File: config.mk
export PLATFORM = asap7
export DESIGN_NAME = score_keeper
export DESIGN_NICKNAME = d
export VERILOG_FILES = /design/src/rtl/game_pkg.sv /design/src/rtl/bcd2_sat_inc.sv /design/src/rtl/score_keeper.sv
export SDC_FILE = /design/constraint.sdc
export NUM_CORES = 1
export LEC_CHECK = 0
export BUFFER_PORTS_ARGS = -buffer_cell BUFx2_ASAP7_75t_R
export CELL_PAD_IN_SITES_DETAIL_PLACEMENT = 1
export CELL_PAD_IN_SITES_GLOBAL_PLACEMENT = 2
export CORE_MARGIN = 1
export CORE_UTILIZATION = 38
export CORNER = BC
export CTS_CLUSTER_SIZE = 24
export DETAILED_ROUTE_END_ITERATION = 10
export GPL_ROUTABILITY_DRIVEN = 0
export PLACE_DENSITY_LB_ADDON = 0.15
export SLEW_MARGIN = 20
export SYNTH_ARGS = -nofsm -noshare
export SYNTH_HDL_FRONTEND = slang
export SYNTH_HIERARCHICAL = 1
export SYNTH_MINIMUM_KEEP_SIZE = 0
export SYNTH_SLANG_ARGS = --single-unit
export TNS_END_PERCENT = 10
File: constraint.sdc
# times in ps, capacitances in fF
create_clock -name clk -period 345 [get_ports clk]
set_clock_uncertainty 15 [all_clocks]
set_input_delay 17.25 -clock clk [delete_from_list [all_inputs] [get_ports clk]]
set_output_delay 17.25 -clock clk [all_outputs]
set_load 1 [all_outputs]
File: src/rtl/game_pkg.sv
// Shared constants and state encoding for the game score keeper.
package game_pkg;

  localparam int unsigned DIGIT_W = 4;
  localparam int unsigned SCORE_W = 2 * DIGIT_W;
  localparam int unsigned ROUND_W = 4;

  localparam logic [SCORE_W-1:0] GAME_SCORE_MAX_BCD = 8'h99;
  localparam int unsigned        GAME_NUM_ROUNDS    = 10;

  typedef enum logic [1:0] {
    S_IDLE = 2'd0,
    S_PLAY = 2'd1,
    S_OVER = 2'd2
  } state_e;

endpackage

File: src/rtl/bcd2_sat_inc.sv
// Two-digit BCD incrementer that holds once the maximum value is reached.
module bcd2_sat_inc
  import game_pkg::*;
#(
  parameter logic [SCORE_W-1:0] MAX_BCD = GAME_SCORE_MAX_BCD
) (
  input  logic [DIGIT_W-1:0] tens_i,
  input  logic [DIGIT_W-1:0] ones_i,
  input  logic               en_i,
  output logic [DIGIT_W-1:0] tens_o,
  output logic [DIGIT_W-1:0] ones_o
);

  logic at_max_c;

  assign at_max_c = ({tens_i, ones_i} >= MAX_BCD);

  always_comb begin
    tens_o = tens_i;
    ones_o = ones_i;
    if (en_i && !at_max_c) begin
      if (ones_i == DIGIT_W'(9)) begin
        ones_o = '0;
        tens_o = DIGIT_W'(tens_i + DIGIT_W'(1));
      end else begin
        ones_o = DIGIT_W'(ones_i + DIGIT_W'(1));
      end
    end
  end

endmodule

File: src/rtl/score_keeper.sv
// Game score keeper: point edge counting in BCD, round counting and high score.
module score_keeper
  import game_pkg::*;
#(
  parameter int unsigned        NUM_ROUNDS    = GAME_NUM_ROUNDS,
  parameter logic [SCORE_W-1:0] SCORE_MAX_BCD = GAME_SCORE_MAX_BCD
) (
  input  logic               clk,
  input  logic               rst,
  input  logic               point,
  input  logic               round_done,
  input  logic               game_start,
  output logic [DIGIT_W-1:0] score_ones,
  output logic [DIGIT_W-1:0] score_tens,
  output logic [DIGIT_W-1:0] high_ones,
  output logic [DIGIT_W-1:0] high_tens,
  output logic [ROUND_W-1:0] round_cnt,
  output logic               game_over,
  output logic               new_high
);

  state_e               state_q, state_d;
  logic [SCORE_W-1:0]   score_q, score_d;
  logic [SCORE_W-1:0]   high_q, high_d;
  logic [ROUND_W-1:0]   round_q, round_d;
  logic                 point_q;
  logic                 game_over_q, game_over_d;
  logic                 new_high_q, new_high_d;
  logic                 point_rise_c;
  logic [SCORE_W-1:0]   score_inc_c;

  assign point_rise_c = point & ~point_q;

  bcd2_sat_inc #(
    .MAX_BCD (SCORE_MAX_BCD)
  ) u_inc (
    .tens_i (score_q[SCORE_W-1:DIGIT_W]),
    .ones_i (score_q[DIGIT_W-1:0]),
    .en_i   (point_rise_c),
    .tens_o (score_inc_c[SCORE_W-1:DIGIT_W]),
    .ones_o (score_inc_c[DIGIT_W-1:0])
  );

  // Next-state logic; the point is folded in before the final-round compare.
  always_comb begin
    state_d    = state_q;
    score_d    = score_q;
    high_d     = high_q;
    round_d    = round_q;
    new_high_d = 1'b0;
    unique case (state_q)
      S_IDLE, S_OVER: begin
        if (game_start) begin
          state_d = S_PLAY;
          score_d = '0;
          round_d = '0;
        end
      end
      S_PLAY: begin
        if (game_start) begin
          score_d = '0;
          round_d = '0;
        end else begin
          score_d = score_inc_c;
          if (round_done) begin
            if (round_q == ROUND_W'(NUM_ROUNDS - 1)) begin
              round_d = ROUND_W'(NUM_ROUNDS);
              state_d = S_OVER;
              if (score_inc_c > high_q) begin
                high_d     = score_inc_c;
                new_high_d = 1'b1;
              end
            end else begin
              round_d = ROUND_W'(round_q + ROUND_W'(1));
            end
          end
        end
      end
      default: state_d = S_IDLE;
    endcase
    game_over_d = (state_d == S_OVER);
  end

  always_ff @(posedge clk or negedge rst) begin
    if (!rst) begin
      state_q     <= S_IDLE;
      score_q     <= '0;
      high_q      <= '0;
      round_q     <= '0;
      point_q     <= 1'b0;
      game_over_q <= 1'b0;
      new_high_q  <= 1'b0;
    end else begin
      state_q     <= state_d;
      score_q     <= score_d;
      high_q      <= high_d;
      round_q     <= round_d;
      point_q     <= point;
      game_over_q <= game_over_d;
      new_high_q  <= new_high_d;
    end
  end

  assign score_tens = score_q[SCORE_W-1:DIGIT_W];
  assign score_ones = score_q[DIGIT_W-1:0];
  assign high_tens  = high_q[SCORE_W-1:DIGIT_W];
  assign high_ones  = high_q[DIGIT_W-1:0];
  assign round_cnt  = round_q;
  assign game_over  = game_over_q;
  assign new_high   = new_high_q;

endmodule

==> reports/metrics.yaml, run 1 <==
clocking:
  cts_resized: 0
  cts_max_path_buffers: 2
  clk_pin_slew_ps: 32
  cts_hold_buf: 11
  clkSinkCount: 24
  clkLatencyLatePin_ps: 37
  clockRootBuffer: "BUFx2"
  tritoncts: "done"
  htree_levels: 1
  cts_setup_buffers: 0
  cts_buffers: 3
floorplan:
  start_util: 0.3911
  io_pins: 27
  core_area_um2: 58.38
  dieHeight_um: 9.751
  dieArea_um2: 95.08
  core.rowCount: 28
  die_w_um: 9.751
critical_path:
  reg2reg_depth: 11
  crit_path_end: "high_q[0]$_DFFE_PN0P_"
  worstPathBufferInverterCount: 2
  r2r-start: "score_q[4]$_DFFE_PN0P_"
  critical-path-top-delay-family: "compound AO/OA/AOI/OAI gates"
  slowest_delay_ps: 45
  crit_cells: 11
  worstPathMaxFanout: 8
  r2r_end: "high_q[0]$_DFFE_PN0P_"
  critPathLaunchType: "flop"
  worst_path_max_delay_cell: "DFFASRHQNx1"
  path_class: "reg -> reg"
  cp_cell_sequence: "INVx1 > AND3x1 > AOI211x1 > AND4x2 > AO21x1 > XOR2x2 > AND4x2 > AO211x2 > BUFx3 > AOI211x1 > AOI21x1"
  startpoint: "score_q[4]$_DFFE_PN0P_"
  worstPathArrival_ps: 339
  critPathRequiredTime_ps: 354
  r2r_slack_ps: 15
  cp-end-kind: "flop"
timing:
  period_share: 0.9569
  finalSetupTns_ps: 0
  finalSetupViolations: 0
  tightest_slew_ps: 87.81
  relSlewSlack: 0.7256
  period_needed_ps: 330.1
  max_freq_mhz: 3029
  slew_violations: 0
  rsz0062_at_grt: "false"
  hold_viol_final: 0
yosys:
  yosysMostFrequentCell: "INVx1"
  synth_warnings: 33
  ys_types: 34
  async_flop_share: 1.000
  yosysTopAreaCell: "DFFASRHQNx1"
  synth_area_leaders: "DFFASRHQNx1 40%, AOI211x1 6.9%, INVx1 5.9%"
  syn_avg_cell_area_um2: 0.1454
  synth_flop_cell: "DFFASRHQNx1"
  synth_area_um2: 22.83
  ys_seq_elements: 24
  netlist_instances: 157
  yosysSeqAreaShare: 0.3985
  synth_common_cells: "31 x INVx1, 24 x DFFASRHQNx1, 9 x AO22x1, 9 x AOI211x1, 8 x AO21x1"
  synth_top_cell_area_share: 0.3985
status:
  status: "complete, no violations"
finish:
  finish.utilization: 0.4930
  layout-drive-gt1-share: 0.3778
  final_nets: 231
  n_antenna_cell: 0
  area_delta_synth_final_pct: 26.06
hold_path:
  worst_hold_path_type: "in -> reg"
  hold_path_depth: 4
job:
  cap_violations: 0
power_and_ir_drop:
  power_density_mw_per_mm2: 6130
  vdd_drop_max_mv: 1.480
  p_leak_nw: 15.82
routing:
  top_layer: "M5"
  totalWireLength_um: 477
  post_drt_via_cell_ratio: 6.071
  ant_nets: 0
  drtIter0Drc: 27
  drt_first_pass_iters: 3
  drc: 0
  m2_length_um: 196
  wl_m3_um: 242
  wire_per_inst_um: 1.698
  via_count: 1706
  wl_m4_um: 22
global_route:
  grt_max_degree: 25
  first_global_vias: 1684
  track_usage: 0.06238
  overflow: 0
  grt_first_pass_wirelength_um: 770
place:
  io_buffers: 26
  post-dp-hpwl_um: 365.4
layer usage:
metal  vias to the layer above  global-route usage
M2                         980              0.1353
M4                          18             0.01434
M6                           0                   0
M3                          64              0.1307
M1                         644                   -
M5                           0             0.02111
M7                           -                   0
cells by family after synthesis:
family / share of synthesized area
adder cells (fa/ha/maj): 0.01149
buffers and inverters: 0.07727
AND/OR/NAND/NOR: 0.1545
AO/OA/AOI/OAI: 0.2625
XOR/XNOR: 0.09387
other: 0.001916
flip-flops: 0.3985
power breakdown:
group          switching (W)  internal (W)
sequential        0.00000675     0.0000800
clock              0.0000347     0.0000137
combinational      0.0000212     0.0000202
total              0.0000626      0.000114
stage by stage:
stage | worst slack, ps | area (um2) | total power, W | hold WS, ps | instances
final | 14.87 | 28.78 | 0.0001764 | 1.704 | 281
after global routing | 4.757 | 28.78 | 0.0001825 | 0.5387 | 281
after CTS | 14.80 | 28.78 | 0.0001777 | 0.5977 | 281
after detailed placement | 21.00 | 27.69 | 0.0001279 | 4.723 | 266
after global placement | 25.32 | 27.69 | 0.0001276 | 4.331 | 266
after floorplan | 15.17 | 23.84 | 0.0001153 | -14.65 | 180
final cells by class:
type | count | area (um2)
repair buffers | 44 | 3.310
inverters | 33 | 1.473
clock inverters | 1 | 0.07290
tie cells | 24 | 1.050
clock buffers | 3 | 0.2187
multi-input cells | 96 | 11.93
fillers | 415 | 29.60
well taps | 56 | 1.633
flip-flops and latches | 24 | 9.098
flip-flops by register name, summed over array words and instances, names as in the netlist:
name	flops
high_q	8
score_q	8
round_cnt	4
state_q	2
new_high	1
point_q	1
cells in the final DEF, fill, tap and decap left out:
cell         instances
BUFx2               40
INVx1               31
DFFASRHQNx1         24
TIEHIx1             24
AO22x1               9
AOI211x1             9
AO21x1               8
AOI21x1              7
BUFx3                7
OA21x2               5
OR3x1                5
AND2x2               5
XOR2x2               5
NAND2x1              5
NOR2x1               4
XOR2x1               4
AND4x2               4
AND3x1               4
XNOR2x2              4
INVx2                2
OA211x2              2
MAJx2                2
AO211x2              2
AND4x1               2
OR5x1                1
OA22x2               1
OR2x2                1
AND5x2               1
OAI21x1              1
AO21x2               1
OR4x1                1
INVx3                1
OR4x2                1
OR3x4                1
AO221x1              1
how the worst min path moves through the flow:
stage / start / slack [ps] / to
after CTS: game_start / 0.6 / state_q[0]$_DFF_PN0_
after detailed placement: point / 5 / point_q$_DFF_PN0_
after floorplan: rst / -15 / high_q[0]$_DFFE_PN0P_
final: game_start / 2 / state_q[0]$_DFF_PN0_
after global routing: game_start / 0.5 / state_q[0]$_DFF_PN0_
after global placement: point / 4 / point_q$_DFF_PN0_
worst min-delay path: cells and delay by family:
kind	cells	cell delay, ps
AOI/OAI and AO/OA	2	25
buffers and inverters	2	26
No activity file was read; power rests on OpenSTA's default activity.
==> run 2, diff against run 1 <==
==> constraint.sdc (replaced) <==
# times in ps, capacitances in fF
create_clock -name clk -period 345 [get_ports clk]
set_clock_uncertainty 15 [all_clocks]
set_input_delay 69 -clock clk [delete_from_list [all_inputs] [get_ports clk]]
set_output_delay 69 -clock clk [all_outputs]
set_load 1 [all_outputs]
==> reports/metrics.yaml, run 2 (synthesized netlist as in run 1, its figures left out) <==
finish:
  final_nets: 223
  n_antenna_cell: 0
  layout-drive-gt1-share: 0.3548
  area_delta_synth_final_pct: 23.69
  layout_common_cells: "31 x INVx1, 29 x BUFx2, 24 x DFFASRHQNx1, 24 x TIEHIx1, 10 x BUFx3"
  final_common_cell: "INVx1"
  fin_cells: 273
  finish.utilization: 0.4838
global_route:
  first_global_vias: 1646
  track_usage: 0.06305
  grt_max_degree: 25
  overflow: 0
  grt_first_pass_wirelength_um: 776
power_and_ir_drop:
  p_leak_nw: 15.65
  vdd_drop_max_mv: 1.650
  power_w: 0.0001743
  power_frac_comb: 0.224
  seqPwrFrac: 0.497
  power.switching_w: 0.00006226
  p_clk_frac: 0.279
  p_int_w: 0.0001120
  power_density_mw_per_mm2: 6172
  netSwitchingFraction: 0.3572
routing:
  ant_nets: 0
  post_drt_via_cell_ratio: 5.960
  drc: 0
  wire_per_inst_um: 1.714
  drtIter0Drc: 65
  totalWireLength_um: 468
  drt_first_pass_iters: 3
  via_count: 1627
timing:
  slew_violations: 0
  setup_ws_ps: 16.45
  period_needed_ps: 328.5
  rsz0062_at_grt: "false"
  max_freq_mhz: 3044
  finalSetupTns_ps: 0
  hold_viol_final: 0
  finalSetupViolations: 0
  relSlewSlack: 0.7381
  period_share: 0.9523
  tightest_slew_ps: 83.82
clocking:
  htree_levels: 1
  clkLatencyLatePin_ps: 38
  cts_buffers: 3
  cts_resized: 0
  clk_pin_slew_ps: 32
  cts_setup_buffers: 0
  cts_hold_buf: 0
  tritoncts: "done"
  clkSinkCount: 24
  clockRootBuffer: "BUFx2"
  cts_max_path_buffers: 2
floorplan:
  core.rowCount: 28
  core_area_um2: 58.38
  start_util: 0.3911
  dieHeight_um: 9.751
  dieArea_um2: 95.08
  die_w_um: 9.751
  io_pins: 27
place:
  dp_slack_ps: 8.267
  io_buffers: 26
  post-dp-hpwl_um: 367.7
  placed_cells: 269
critical_path:
  worstPathArrival_ps: 338
  cp-end-kind: "flop"
  path_class: "reg -> reg"
  worstPathMaxFanout: 8
  critPathLaunchType: "flop"
  critPathRequiredTime_ps: 354
status:
  status: "complete, no violations"
job:
  cap_violations: 0
hold_path:
  worst_hold_path_type: "in -> reg"
==> run 2: final timing paths <==
check | slack (ps) | depth (start not counted) | startpoint | to
min | 13 | 1 | point | point_q$_DFF_PN0_
max in group asynchronous | 271 | 1 | rst | high_q[5]$_DFFE_PN0P_
max | 16 | 12 | score_q[1]$_DFFE_PN0P_ | high_q[5]$_DFFE_PN0P_
max reg2reg | 16 | 12 | score_q[1]$_DFFE_PN0P_ | high_q[5]$_DFFE_PN0P_
min in group asynchronous | 23 | 1 | rst | score_q[0]$_DFFE_PN0P_
min reg2reg | 33 | 1 | high_q[2]$_DFFE_PN0P_ | high_q[2]$_DFFE_PN0P_
==> run 2: power groups by stage <==
stage / Sequential [W] / Clock, W / Combinational, W
floorplan: 0.0000880 / 0 / 0.0000272
global placement: 0.0000889 / 0 / 0.0000386
detailed placement: 0.0000891 / 0 / 0.0000391
CTS: 0.0000866 / 0.0000500 / 0.0000392
global route: 0.0000872 / 0.0000521 / 0.0000414
finish: 0.0000867 / 0.0000486 / 0.0000390
==> run 2: area by class of cell <==
type / count / area, um2
tie cells: 24 / 1.050
well taps: 56 / 1.633
flip-flops and latches: 24 / 9.098
clock inverters: 1 / 0.07290
inverters: 33 / 1.473
repair buffers: 36 / 2.770
clock buffers: 3 / 0.2187
multi-input cells: 96 / 11.93
fillers: 417 / 30.14
==> run 2: critical path, stage by stage, from the launching register on <==
cell and delay (ps):
DFFASRHQNx1 43, INVx1 22, OR3x1 19, AOI211x1 30, BUFx3 25, NAND2x1 9
AO21x1 25, XOR2x2 30, AND4x2 26, AO211x2 24, BUFx3 20, AOI211x1 13
AOI21x1 12
==> run 2: metrics by stage <==
step / hold WS (ps) / area, um2
floorplan: 28.90 / 23.84
global placement: 30.77 / 27.95
detailed placement: 32.16 / 27.95
CTS: 12.03 / 28.24
global route: 10.76 / 28.24
finish: 12.55 / 28.24
==> run 2: layer usage <==
layer	global-route usage	wire (um)	vias to the layer above
M1	-	-	629
M2	0.1410	194	924
M3	0.1285	232	56
M4	0.01518	24	18
M5	0.02067	16	0
M6	0	0	0
M7	0	0	-
